--- src/rtl/adc_scan_sched.sv ---
// adc_scan_sched: periodic / software scan scheduler for an 8-channel ADC.
// Averages 2^n scans per channel into a registered 12-bit result buffer.
module adc_scan_sched #(
  parameter int TMO_W = 8
) (
  input  logic        clk,
  input  logic        rst_l,
  input  logic        cfg_en,
  input  logic [15:0] cfg_period,
  input  logic [1:0]  cfg_avg,
  input  logic        sw_trig,
  input  logic        clr_err,
  output logic        adc_sync,
  input  logic        adc_busy,
  input  logic        adc_rd_en,
  input  logic [11:0] adc_data,
  input  logic [2:0]  rd_addr,
  output logic [11:0] rd_data,
  output logic        scan_done,
  output logic        sched_busy,
  output logic        overrun,
  output logic        timeout
);

  typedef enum logic [1:0] {
    IDLE, START, COLLECT, UPDATE
  } state_t;

  localparam logic [TMO_W-1:0] TMO_LAST =
    {{(TMO_W-1){1'b1}}, 1'b0};
  localparam logic [TMO_W-1:0] TMO_ONE =
    {{(TMO_W-1){1'b0}}, 1'b1};

  state_t           state;
  state_t           state_nx;
  logic [15:0]      per_cnt;
  logic             per_run;
  logic             per_req;
  logic             req;
  logic             start;
  logic             strobe;
  logic             tmo_hit;
  logic             grp_full;
  logic [TMO_W-1:0] tmo;
  logic [2:0]       smp;
  logic [3:0]       scan_cnt;
  logic [3:0]       scan_nx;
  logic [1:0]       avg_l;
  logic [14:0]      acc  [8];
  logic [11:0]      rbuf [8];
  logic [11:0]      res  [8];

  assign per_run    = cfg_en && (cfg_period != 16'd0);
  assign per_req    = per_run &&
                      (per_cnt >= cfg_period - 16'd1);
  assign req        = per_req | sw_trig;
  assign start      = (state == IDLE) && req;
  assign strobe     = (state == COLLECT) && adc_rd_en;
  assign scan_nx    = scan_cnt + 4'd1;
  assign grp_full   = scan_nx == (4'd1 << avg_l);
  assign adc_sync   = (state == START);
  assign sched_busy = (state != IDLE);

  // Free-running period counter, wraps at the terminal count.
  always_ff @(posedge clk or negedge rst_l) begin
    if (!rst_l)       per_cnt <= 16'd0;
    else if (!per_run) per_cnt <= 16'd0;
    else if (per_req) per_cnt <= 16'd0;
    else              per_cnt <= per_cnt + 16'd1;
  end

  // FSM state register.
  always_ff @(posedge clk or negedge rst_l) begin
    if (!rst_l) state <= IDLE;
    else        state <= state_nx;
  end

  // FSM next-state and start-timeout detection.
  always_comb begin
    state_nx = state;
    tmo_hit  = 1'b0;
    unique case (state)
      IDLE:    if (req) state_nx = START;
      START: begin
        if (adc_busy) begin
          state_nx = COLLECT;
        end else if (tmo == TMO_LAST) begin
          tmo_hit  = 1'b1;
          state_nx = IDLE;
        end
      end
      COLLECT: if (strobe && smp == 3'd7) state_nx = UPDATE;
      UPDATE:  state_nx = IDLE;
      default: state_nx = IDLE;
    endcase
  end

  // Timeout, sample and scan counters plus latched averaging exponent.
  always_ff @(posedge clk or negedge rst_l) begin
    if (!rst_l) begin
      tmo      <= '0;
      smp      <= 3'd0;
      scan_cnt <= 4'd0;
      avg_l    <= 2'd0;
    end else begin
      if (state == START) tmo <= tmo + TMO_ONE;
      else                tmo <= '0;
      if (start)       smp <= 3'd0;
      else if (strobe) smp <= smp + 3'd1;
      if (start && scan_cnt == 4'd0) avg_l <= cfg_avg;
      if (state == UPDATE)
        scan_cnt <= grp_full ? 4'd0 : scan_nx;
    end
  end

  // Averaged result per channel.
  always_comb begin
    for (int k = 0; k < 8; k++)
      res[k] = 12'(acc[k] >> avg_l);
  end

  // Per-channel accumulators, cleared when a group completes.
  always_ff @(posedge clk or negedge rst_l) begin
    if (!rst_l) begin
      for (int k = 0; k < 8; k++) acc[k] <= 15'd0;
    end else if (state == UPDATE && grp_full) begin
      for (int k = 0; k < 8; k++) acc[k] <= 15'd0;
    end else if (strobe) begin
      acc[smp] <= acc[smp] + 15'(adc_data);
    end
  end

  // Result buffer written once per completed group.
  always_ff @(posedge clk or negedge rst_l) begin
    if (!rst_l) begin
      for (int k = 0; k < 8; k++) rbuf[k] <= 12'd0;
    end else if (state == UPDATE && grp_full) begin
      for (int k = 0; k < 8; k++) rbuf[k] <= res[k];
    end
  end

  // Registered read port, done pulse and sticky error flags.
  always_ff @(posedge clk or negedge rst_l) begin
    if (!rst_l) begin
      rd_data   <= 12'd0;
      scan_done <= 1'b0;
      overrun   <= 1'b0;
      timeout   <= 1'b0;
    end else begin
      rd_data   <= rbuf[rd_addr];
      scan_done <= (state == UPDATE) && grp_full;
      if (req && sched_busy) overrun <= 1'b1;
      else if (clr_err)      overrun <= 1'b0;
      if (tmo_hit)      timeout <= 1'b1;
      else if (clr_err) timeout <= 1'b0;
    end
  end

endmodule

--- config.mk ---
export PLATFORM = asap7
export DESIGN_NAME = adc_scan_sched
export DESIGN_NICKNAME = d
export VERILOG_FILES = /design/src/rtl/adc_scan_sched.sv
export SDC_FILE = /design/constraint.sdc
export NUM_CORES = 1
export LEC_CHECK = 0
export ABC_AREA = 0
export BUFFER_PORTS_ARGS = -buffer_cell BUFx2_ASAP7_75t_R
export CORE_ASPECT_RATIO = 1.25
export CORE_UTILIZATION = 65
export CORNER = TC
export CTS_CLUSTER_SIZE = 24
export DETAILED_ROUTE_END_ITERATION = 6
export MAX_ROUTING_LAYER = M5
export PLACE_DENSITY = 0.85
export SLEW_MARGIN = 30
export SYNTH_ARGS = -nofsm -noshare
export SYNTH_HDL_FRONTEND = slang
export SYNTH_SLANG_ARGS = --single-unit
--- constraint.sdc ---
# times in ps, capacitances in fF
create_clock -name clk -period 980 [get_ports clk]
set_input_delay 196 -clock clk [delete_from_list [all_inputs] [get_ports clk]]
set_output_delay 196 -clock clk [all_outputs]
set_load 10 [all_outputs]
# After elaboration in Yosys (flattened, before gate mapping)

Cells that the tools add are included.

Mux-type cells: 28
Equality and inequality tests: 9
Bitwise gates (word level): 3
Shifts and indexed selects: 9
$lt $le $gt $ge: 4
Add/subtract/negate cells: 6
Reductions and logical operators: 18

Operators with widths:

| kind                                                                 | number |
|---|---|
| 120-bit 2-to-1 mux                                                   | 2 |
| 120-bit bitwise mux                                                  | 1 |
| 15-bit by 2-bit right shift with 12-bit output                       | 8 |
| 15-bit binary-select mux with 3-bit select                           | 1 |
| 15-bit demux with 3-bit select                                       | 1 |
| 15-bit 2-to-1 mux                                                    | 3 |
| 12-bit binary-select mux with 3-bit select                           | 1 |
| 16-bit 2-to-1 mux                                                    | 2 |
| 12-bit 2-to-1 mux                                                    | 2 |
| 16-bit by 1-bit adder with 16-bit output, second input constant      | 1 |
| 16-bit >= comparator                                                 | 1 |
| 16-bit nonzero test                                                  | 1 |
| 16-bit by 1-bit subtractor with 16-bit output, second input constant | 1 |
| 15-bit by 12-bit adder with 15-bit output                            | 1 |
| 2-bit nonzero test                                                   | 5 |
| 1-bit logical AND                                                    | 9 |
| 8-bit by 1-bit adder with 8-bit output, second input constant        | 1 |
| 8-bit equality test, second input constant                           | 1 |
| 4-bit >= comparator, second input constant                           | 2 |
| 2-bit 2-to-1 mux                                                     | 4 |
| 8-bit 2-to-1 mux                                                     | 1 |
| 3-bit NOT with 4-bit output                                          | 2 |
| 2-bit case mux with 4 select lines                                   | 1 |
| 1-bit 2-to-1 mux                                                     | 6 |
| 17 further kinds                                                     | 19 |

Logic and storage cells: 103
Input port bits: 40
Register bits: 266

# Logic depth before layout (Yosys ltp)

Gate-level depths: netlist of run 1.

Depth after elaboration: 8
Mapped depth: 19

# Least setup slack after synthesis of run 1

OpenSTA, ideal clock, no wires.

Path kind: flip-flop to flip-flop
Start: reg smp[2]
End: reg acc[71] in the netlist's numbering
Arrival time: 583.1 ps
Slack: 375.3 ps
Required time: 958.4 ps
Setup time: 21.6 ps
Cell stages (with the launch flop): 20
Path through: DFFASRHQNx1 -> BUFx2 -> INVx1 -> BUFx2 -> BUFx2 -> OA21x2 -> OA21x2 -> OA21x2 -> NOR2x1 -> NAND2x1 -> FAx1 -> FAx1 -> INVx1 -> AOI22x1 -> OA31x2 -> MAJx2 -> AO221x1 -> AO221x1 -> AND4x1 -> AO32x1

Word-level cells in the longest chain between the ends: 8
Elaborated cells between the ends (all ways): 13
Those cells by class: add/sub (1); order compare (2); mux (8); bitwise (1); reduce/logical (1)

RTL lines:

| element                                                                                     | line | text |
|---|---|---|
| from (decl)                                                                                 | 45   | `logic [2:0] smp;` |
| from (signal assigned)                                                                      | 109  | `else if (strobe) smp <= smp + 3'd1;` |
| 3-bit NOT with 4-bit output (not written as such) (*)                                       | 129  | `acc[smp] <= acc[smp] + 15'(adc_data);` |
| 15-bit binary-select mux with 3-bit select, or another cell as far along                    | 129  |  |
| 15-bit 2-to-1 mux (not written as such) or 1-bit logical AND (tied branches)                | 129  |  |
| 15-bit 2-to-1 mux (not written as such)                                                     | 129  |  |
| 15-bit by 12-bit adder with 15-bit output or 15-bit demux with 3-bit select (tied branches) | 129  |  |
| 120-bit bitwise mux (*)                                                                     | 129  |  |
| 120-bit 2-to-1 mux (*)                                                                      | 128  | `end else if (strobe) begin` |
| 120-bit 2-to-1 mux (*)                                                                      | 126  | `end else if (state == UPDATE && grp_full) begin` |
| to (signal, indexed assignment)                                                             | 129  |  |
| to (decl)                                                                                   | 49   | `logic [14:0] acc [8];` |

Mark *: on every way between the ends. The rest lies on a longest branch, timed or not. The select of a mux whose other input is x is not followed.
A chain may end at the register's enable or synchronous reset.

# Final worst setup path of run 1

Start: reg smp[1]
End: reg acc[101] in the netlist's numbering

Same word-level chain as after synthesis.

==> results of run 1 <==
## synth_stat cells (5+ instances only)
library cell / count
AND2x2: 81
AND3x1: 40
AND4x1: 5
AO21x1: 157
AO221x1: 13
AO22x1: 8
AO32x1: 49
AOI211x1: 6
AOI21x1: 23
BUFx2: 158
DFFASRHQNx1: 266
INVx1: 237
MAJx2: 5
NAND2x1: 168
NOR2x1: 81
OA211x2: 231
OA21x2: 181
OA222x2: 5
OA22x2: 8
OAI21x1: 19
OR2x2: 32
OR3x1: 115
OR4x1: 11
OR5x1: 8
XNOR2x2: 29
XOR2x2: 15
## metal layers
metal	wire (µm)	vias to the layer above	part of all wire, %
M1	-	7071	-
M5	111	0	1.8
M3	3280	1883	53
M4	964	116	16
M7	0	-	0
M2	1840	11003	30
M6	0	0	0
## cell type report
| class | instances | area, µm² | area share, % |
|---|---|---|---|
| Clock buffer | 24 | 6.33 | 2.25 |
| Clock inverter | 4 | 0.452 | 0.161 |
| Inverter | 237 | 10.4 | 3.70 |
| Multi-Input combinational cell | 1318 | 136 | 48.2 |
| Sequential cell | 266 | 101 | 35.8 |
| Tap cell | 164 | 4.78 | 1.70 |
| Tie cell | 266 | 11.6 | 4.13 |
| Timing Repair Buffer | 92 | 11.4 | 4.03 |
## path summary, 6_finish.rpt
kind / start / endpoint / slack (ps) / cells past startpoint
min: rbuf[21] / rbuf[21] / 57 / 1
min reg2reg: rbuf[21] / rbuf[21] / 57 / 1
max: smp[1] / acc[101] / 174 / 17
max in group asynchronous: rst_l / timeout / 635 / 4
min in group asynchronous: rst_l / rbuf[52] / 115 / 1
max reg2reg: smp[1] / acc[101] / 174 / 17
## sequential cells by signal, indices dropped and copies added, names as in the netlist
name and count:
acc 120, rbuf 96, per_cnt 16, rd_data 12, tmo 8, scan_cnt 4
smp 3, avg_l 2, state 2, overrun 1, scan_done 1, timeout 1
## critical path: stages, from the launching register on
cell	delay, ps
DFFASRHQNx1	55
BUFx3	73
INVx1	123
NAND2x1	84
OA22x2	39
OA211x2	27
NOR2x1	15
NAND2x1	17
FAx1	31
FAx1	40
INVx1	27
AOI22x1	22
OA31x2	36
MAJx2	28
AO221x1	34
AO221x1	28
AND4x1	52
OA21x2	34
## through the flow
step	instances	hold slack, ps	area, µm²
after global routing	2371	58.4	282
after global placement	2323	57.1	269
after CTS	2353	57.4	276
after floorplan	2253	54.7	271
final	2371	56.9	282
after detailed placement	2325	57.7	270
## placed cells by master, fill, tap and decap left out, drive strengths merged, types with 8 or more instances in the layout
master and n:
DFFASRHQN 266, TIEHI 266, INV 241, OA211 231, OA21 181, NAND2 168
AO21 157, BUF 116, OR3 115, NOR2 82, AND2 81, AO32 49
AND3 43, OR2 32, XNOR2 30, AOI21 23, OAI21 19, XOR2 15
AO221 13, OR4 11, AO22 9, OR5 8, OA22 8
## power by group through the flow
| stage | Sequential [mW] | Combinational [mW] | Clock [mW] |
|---|---|---|---|
| after floorplan | 0.506 | 0.936 | 0 |
| after global placement | 0.523 | 1.04 | 0 |
| after detailed placement | 0.527 | 1.05 | 0 |
| after CTS | 0.520 | 1.05 | 0.254 |
| after global routing | 0.526 | 1.13 | 0.263 |
| final | 0.521 | 1.10 | 0.255 |
## logic make-up after synthesis
kind of cell | synth area share [%]
adder cells (fa/ha/maj) | 0.410
XOR/XNOR | 2.79
flip-flops | 38.9
other | 0.0169
AO/OA/AOI/OAI | 30.2
buffers and inverters | 8.77
AND/OR/NAND/NOR | 19.0
==> impl_metrics.csv, run 1 <==
group,metric,value,unit
logic_synthesis,postSynthAreaPerCell,0.130,µm²
finish,nets,2239,
clock_network,htree_levels,1,
routing,vias,20073,
power,clockPowerShare,13.6,%
logic_synthesis,synth_top_area_share,38.9,%
sta,skew,9.48,ps
logic_synthesis,async_flop_share,100,%
place,io_buffers,56,
routing,drcViolationCount,0,
die,die_area,483,µm²
routing,viasPerCell,8.47,
power,peakVddDrop,0.00250,V
setup_path,critical_path_class,"reg -> reg",
logic_synthesis,synth_cell_types,45,
sta,fmax,1.24,GHz
sta,finalSetupViolations,0,
die,initial_core_util,65.7,%
power,p_sw_share,42.5,%
sta,timing.final.crit_share,82.2,%
clock_network,cts_resized,0,
clock_network,clk-insertion-delay-late,88,ps
die,die_h,24.3,µm
place,dp_hpwl,4250,µm
clock_network,clockRootBuffer,"BUFx8",
die,die_w,19.9,µm
finish,post-route-util,71.4,%
global_routing,grt-ovfl-total,0,
logic_synthesis,ys_warn_count,1,
finish,insertedDiodeCount,0,
finish,layout-drive-gt1-share,32.5,%
global_routing,grt_pass1_wl,9260,µm
sta,rsz0062_at_grt,"no",
routing,wl_per_cell,2.61,µm
clock_network,clk_pin_slew,17,ps
global_routing,first_global_vias,17107,
sta,slew_viol_final,0,
clock_network,cts_setup_buffers,0,
die,core_area,395,µm²
routing,dr.pass1.iters,5,
logic_synthesis,synth_seq_cells,266,
clock_network,clock_sinks,266,
sta,finalHoldViolations,0,
logic_synthesis,ys_dominant_reg_cell,"DFFASRHQNx1",
place,pre_cts_slack,199,ps
clock_network,cts_tree,"built",
power,leakage,209,nW
clock_network,numCtsBuffers,16,
clock_network,postCtsHoldBufs,0,
power,p_sw,0.799,mW
power,p_int,1.08,mW
flow_run,cap_violations,0,
logic_synthesis,ys_seq_area_share,38.9,%
finish,nFillCells,2031,
global_routing,grtUsagem3,33.1,%
global_routing,busiest_layer,"M2",
logic_synthesis,netlist_area,259,µm²
die,num_rows,82,
logic_synthesis,yosys.area.top_type,"DFFASRHQNx1",
power,power,1.88,mW
routing,ant_nets,0,
sta,final.setup.tns,0,ps
sta,timing.final.ws_setup,174,ps
global_routing,grt_use_m4,3.23,%
die,ios,57,
power,pwr-share-seq,27.7,%
status,outcome,"finished, final reports clean",
finish,area_growth,8.54,%
sta,worst_pin_slew,232,ps
sta,maxSlewHeadroom,27.4,%
min_path,hold_class,"reg -> reg",
global_routing,grtUsageTotal,19.7,%
routing,finalWirelength,6190,µm
routing,drt_iter0_markers,744,
clock_network,cts_buffer_depth,3,
setup_path,crit_required,1047,ps
power,power_density,6680,nW/µm²
setup_path,worstPathArrival,873,ps
place,gp_congestion,0.699,
logic_synthesis,yosys-top-cells-area,"DFFASRHQNx1 (39%), OA211x2 (10%), OA21x2 (7.1%)",
logic_synthesis,syn_inst,1988,
global_routing,grt_max_degree,147,
setup_path,path_max_fanout,54,
global_routing,gr-usage-m2,34.8,%
power,combPwrFrac,58.7,%
setup_path,cp-start-kind,"flop",
setup_path,worst_setup_path_end_kind,"flop",
sta,final.min_clock_period,806,ps
Note: power is estimated with default switching activity, not from simulation.
==> run 2, diff against run 1 <==
Settings changed: CORE_UTILIZATION 65 to 63, PLACE_DENSITY 0.85 to 0.83.
Clock period 980 ps to 850 ps, I/O delays scaled along.
==> run 2 against run 1 <==
Sequential power up 15%. Sequential share of layout area rose by 0.21 points. Clock skew about the same. First-iteration DRC count is 5.9% higher. Non-clock buffer count decreased by 1. Global-route usage is 0.13 points lower. Die area grew 2.9%. Largest power group unchanged.
==> impl_metrics.csv, run 2 (synthesis results as in run 1) <==
group,metric,value,unit
sta,maxSlewHeadroom,23.3,%
routing,drt_iter0_markers,788,
min_path,hold_class,"reg -> reg",
flow_run,cap_violations,0,
place,dp_hpwl,4350,µm
power,power_density,7660,nW/µm²
clock_network,clk-insertion-delay-late,88,ps
finish,nets,2238,
sta,finalSetupViolations,0,
die,die_w,20.1,µm
finish,nFillCells,2121,
setup_path,worstPathCellList,"BUFx3, INVx1, BUFx3, OA222x2, AND2x2, AO21x1, FAx1, FAx1, INVx1, AOI22x1, OA31x2, MAJx2, AO221x1, AO221x1, AND4x1, AO32x1",
finish,insertedDiodeCount,0,
clock_network,postCtsHoldBufs,0,
finish,largestRegisters,"acc x120, rbuf x96, per_cnt x16",
global_routing,grt-ovfl-total,0,
setup_path,worst-path-stages,16,
setup_path,worst_setup_path_end_kind,"flop",
sta,worst_pin_slew,245,ps
status,outcome,"finished, final reports clean",
setup_path,cp-start-kind,"flop",
die,die_area,497,µm²
setup_path,critical_path_class,"reg -> reg",
routing,drcViolationCount,0,
die,core_area,405,µm²
finish,area_growth,7.90,%
global_routing,first_global_vias,17350,
clock_network,htree_levels,1,
die,num_rows,83,
die,ios,57,
setup_path,rr_worst_depth,16,
clock_network,numCtsBuffers,16,
global_routing,grt_max_degree,212,
finish,largest_reg_flops,120,
setup_path,crit_required,914,ps
setup_path,path_delay_family,"compound AO/OA/AOI/OAI gates",
routing,wl_per_cell,2.70,µm
sta,final.min_clock_period,659,ps
clock_network,cts_resized,0,
clock_network,cts_buffer_depth,3,
die,die_h,24.7,µm
routing,vias,20159,
global_routing,grt_pass1_wl,9530,µm
setup_path,worstPathArrival,723,ps
clock_network,cts_tree,"built",
routing,dr.pass1.iters,5,
die,initial_core_util,64.0,%
clock_network,clk_pin_slew,20,ps
sta,final.setup.tns,0,ps
power,leakage,207,nW
finish,max_flop_register,"acc",
finish,layout-drive-gt1-share,32.4,%
place,io_buffers,56,
place,gp_congestion,0.690,
min_path,holdPathStages,1,
sta,finalHoldViolations,0,
setup_path,path_max_fanout,18,
power,peakVddDrop,0.00354,V
global_routing,grtUsageTotal,19.5,%
sta,timing.final.crit_share,77.5,%
setup_path,slowest_stage,"DFFASRHQNx1",
sta,slew_viol_final,0,
clock_network,cts_setup_buffers,0,
clock_network,clockRootBuffer,"BUFx8",
sta,whs,57.1,ps
finish,layout_common_cells,"DFFASRHQNx1 (266), TIEHIx1 (266), INVx1 (234)",
clock_network,clock_sinks,266,
sta,fmax,1.52,GHz
routing,ant_nets,0,
setup_path,cp_num_buf_inv,4,
setup_path,max_stage_delay,97,ps
routing,viasPerCell,8.52,
routing,finalWirelength,6390,µm
sta,skew,9.47,ps
sta,rsz0062_at_grt,"no",
## run 2: area by class of cell
class / instances / area (µm²) / area share, %
inverter: 237 / 10.4 / 3.72
sequential: 266 / 101 / 36.0
clock inverter: 2 / 0.262 / 0.0938
tap: 166 / 4.84 / 1.73
clock buffer: 21 / 5.54 / 1.98
multi-input combinational: 1318 / 136 / 48.5
tie: 266 / 11.6 / 4.16
timing repair buffer: 91 / 10.6 / 3.79
## run 2: path summary, 6_finish.rpt
| check | slack (ps) | endpoint | from |
|---|---|---|---|
| max | 191 | acc[71] | smp[0] |
| min | 57 | rbuf[45] | rbuf[45] |
| max reg2reg | 191 | acc[71] | smp[0] |
| min reg2reg | 57 | rbuf[45] | rbuf[45] |
| max in group asynchronous | 524 | acc[71] | rst_l |
| min in group asynchronous | 84 | tmo[6] | rst_l |
## run 2: power by group
part | total, mW | internal [mW] | switching, mW
sequential | 0.599 | 0.491 | 0.109
clock | 0.271 | 0.138 | 0.133
combinational | 1.27 | 0.599 | 0.674
total | 2.14 | 1.23 | 0.916
## run 2: stage by stage
stage                     power [mW]  cells  instance area, µm²  util [%]  setup WS [ps]
after floorplan                 1.66   2253                 271         -            245
after global placement          1.80   2327                 270      66.5            216
final                           2.14   2367                 280      69.0            191
after global routing            2.19   2367                 280      69.0            176
after detailed placement        1.82   2332                 270      66.7            204
after CTS                       2.09   2355                 276      68.1            197
## run 2: worst register-to-register path: stages, from the launching register on
cell and delay (ps):
DFFASRHQNx1 97, BUFx3 54, INVx1 25, BUFx3 39, OA222x2 42, AND2x2 20
AO21x1 22, FAx1 35, FAx1 40, INVx1 25, AOI22x1 20, OA31x2 35
MAJx2 29, AO221x1 35, AO221x1 30, AND4x1 53, AO32x1 35
## run 2: per-layer routing
metal / GRT usage, % / up-vias / wire (µm)
M7: - / - / 0
M6: - / 0 / 0
M5: 2.61 / 0 / 143
M4: 2.72 / 127 / 964
M3: 33.1 / 1901 / 3390
M2: 34.2 / 11068 / 1900
M1: - / 7063 / -
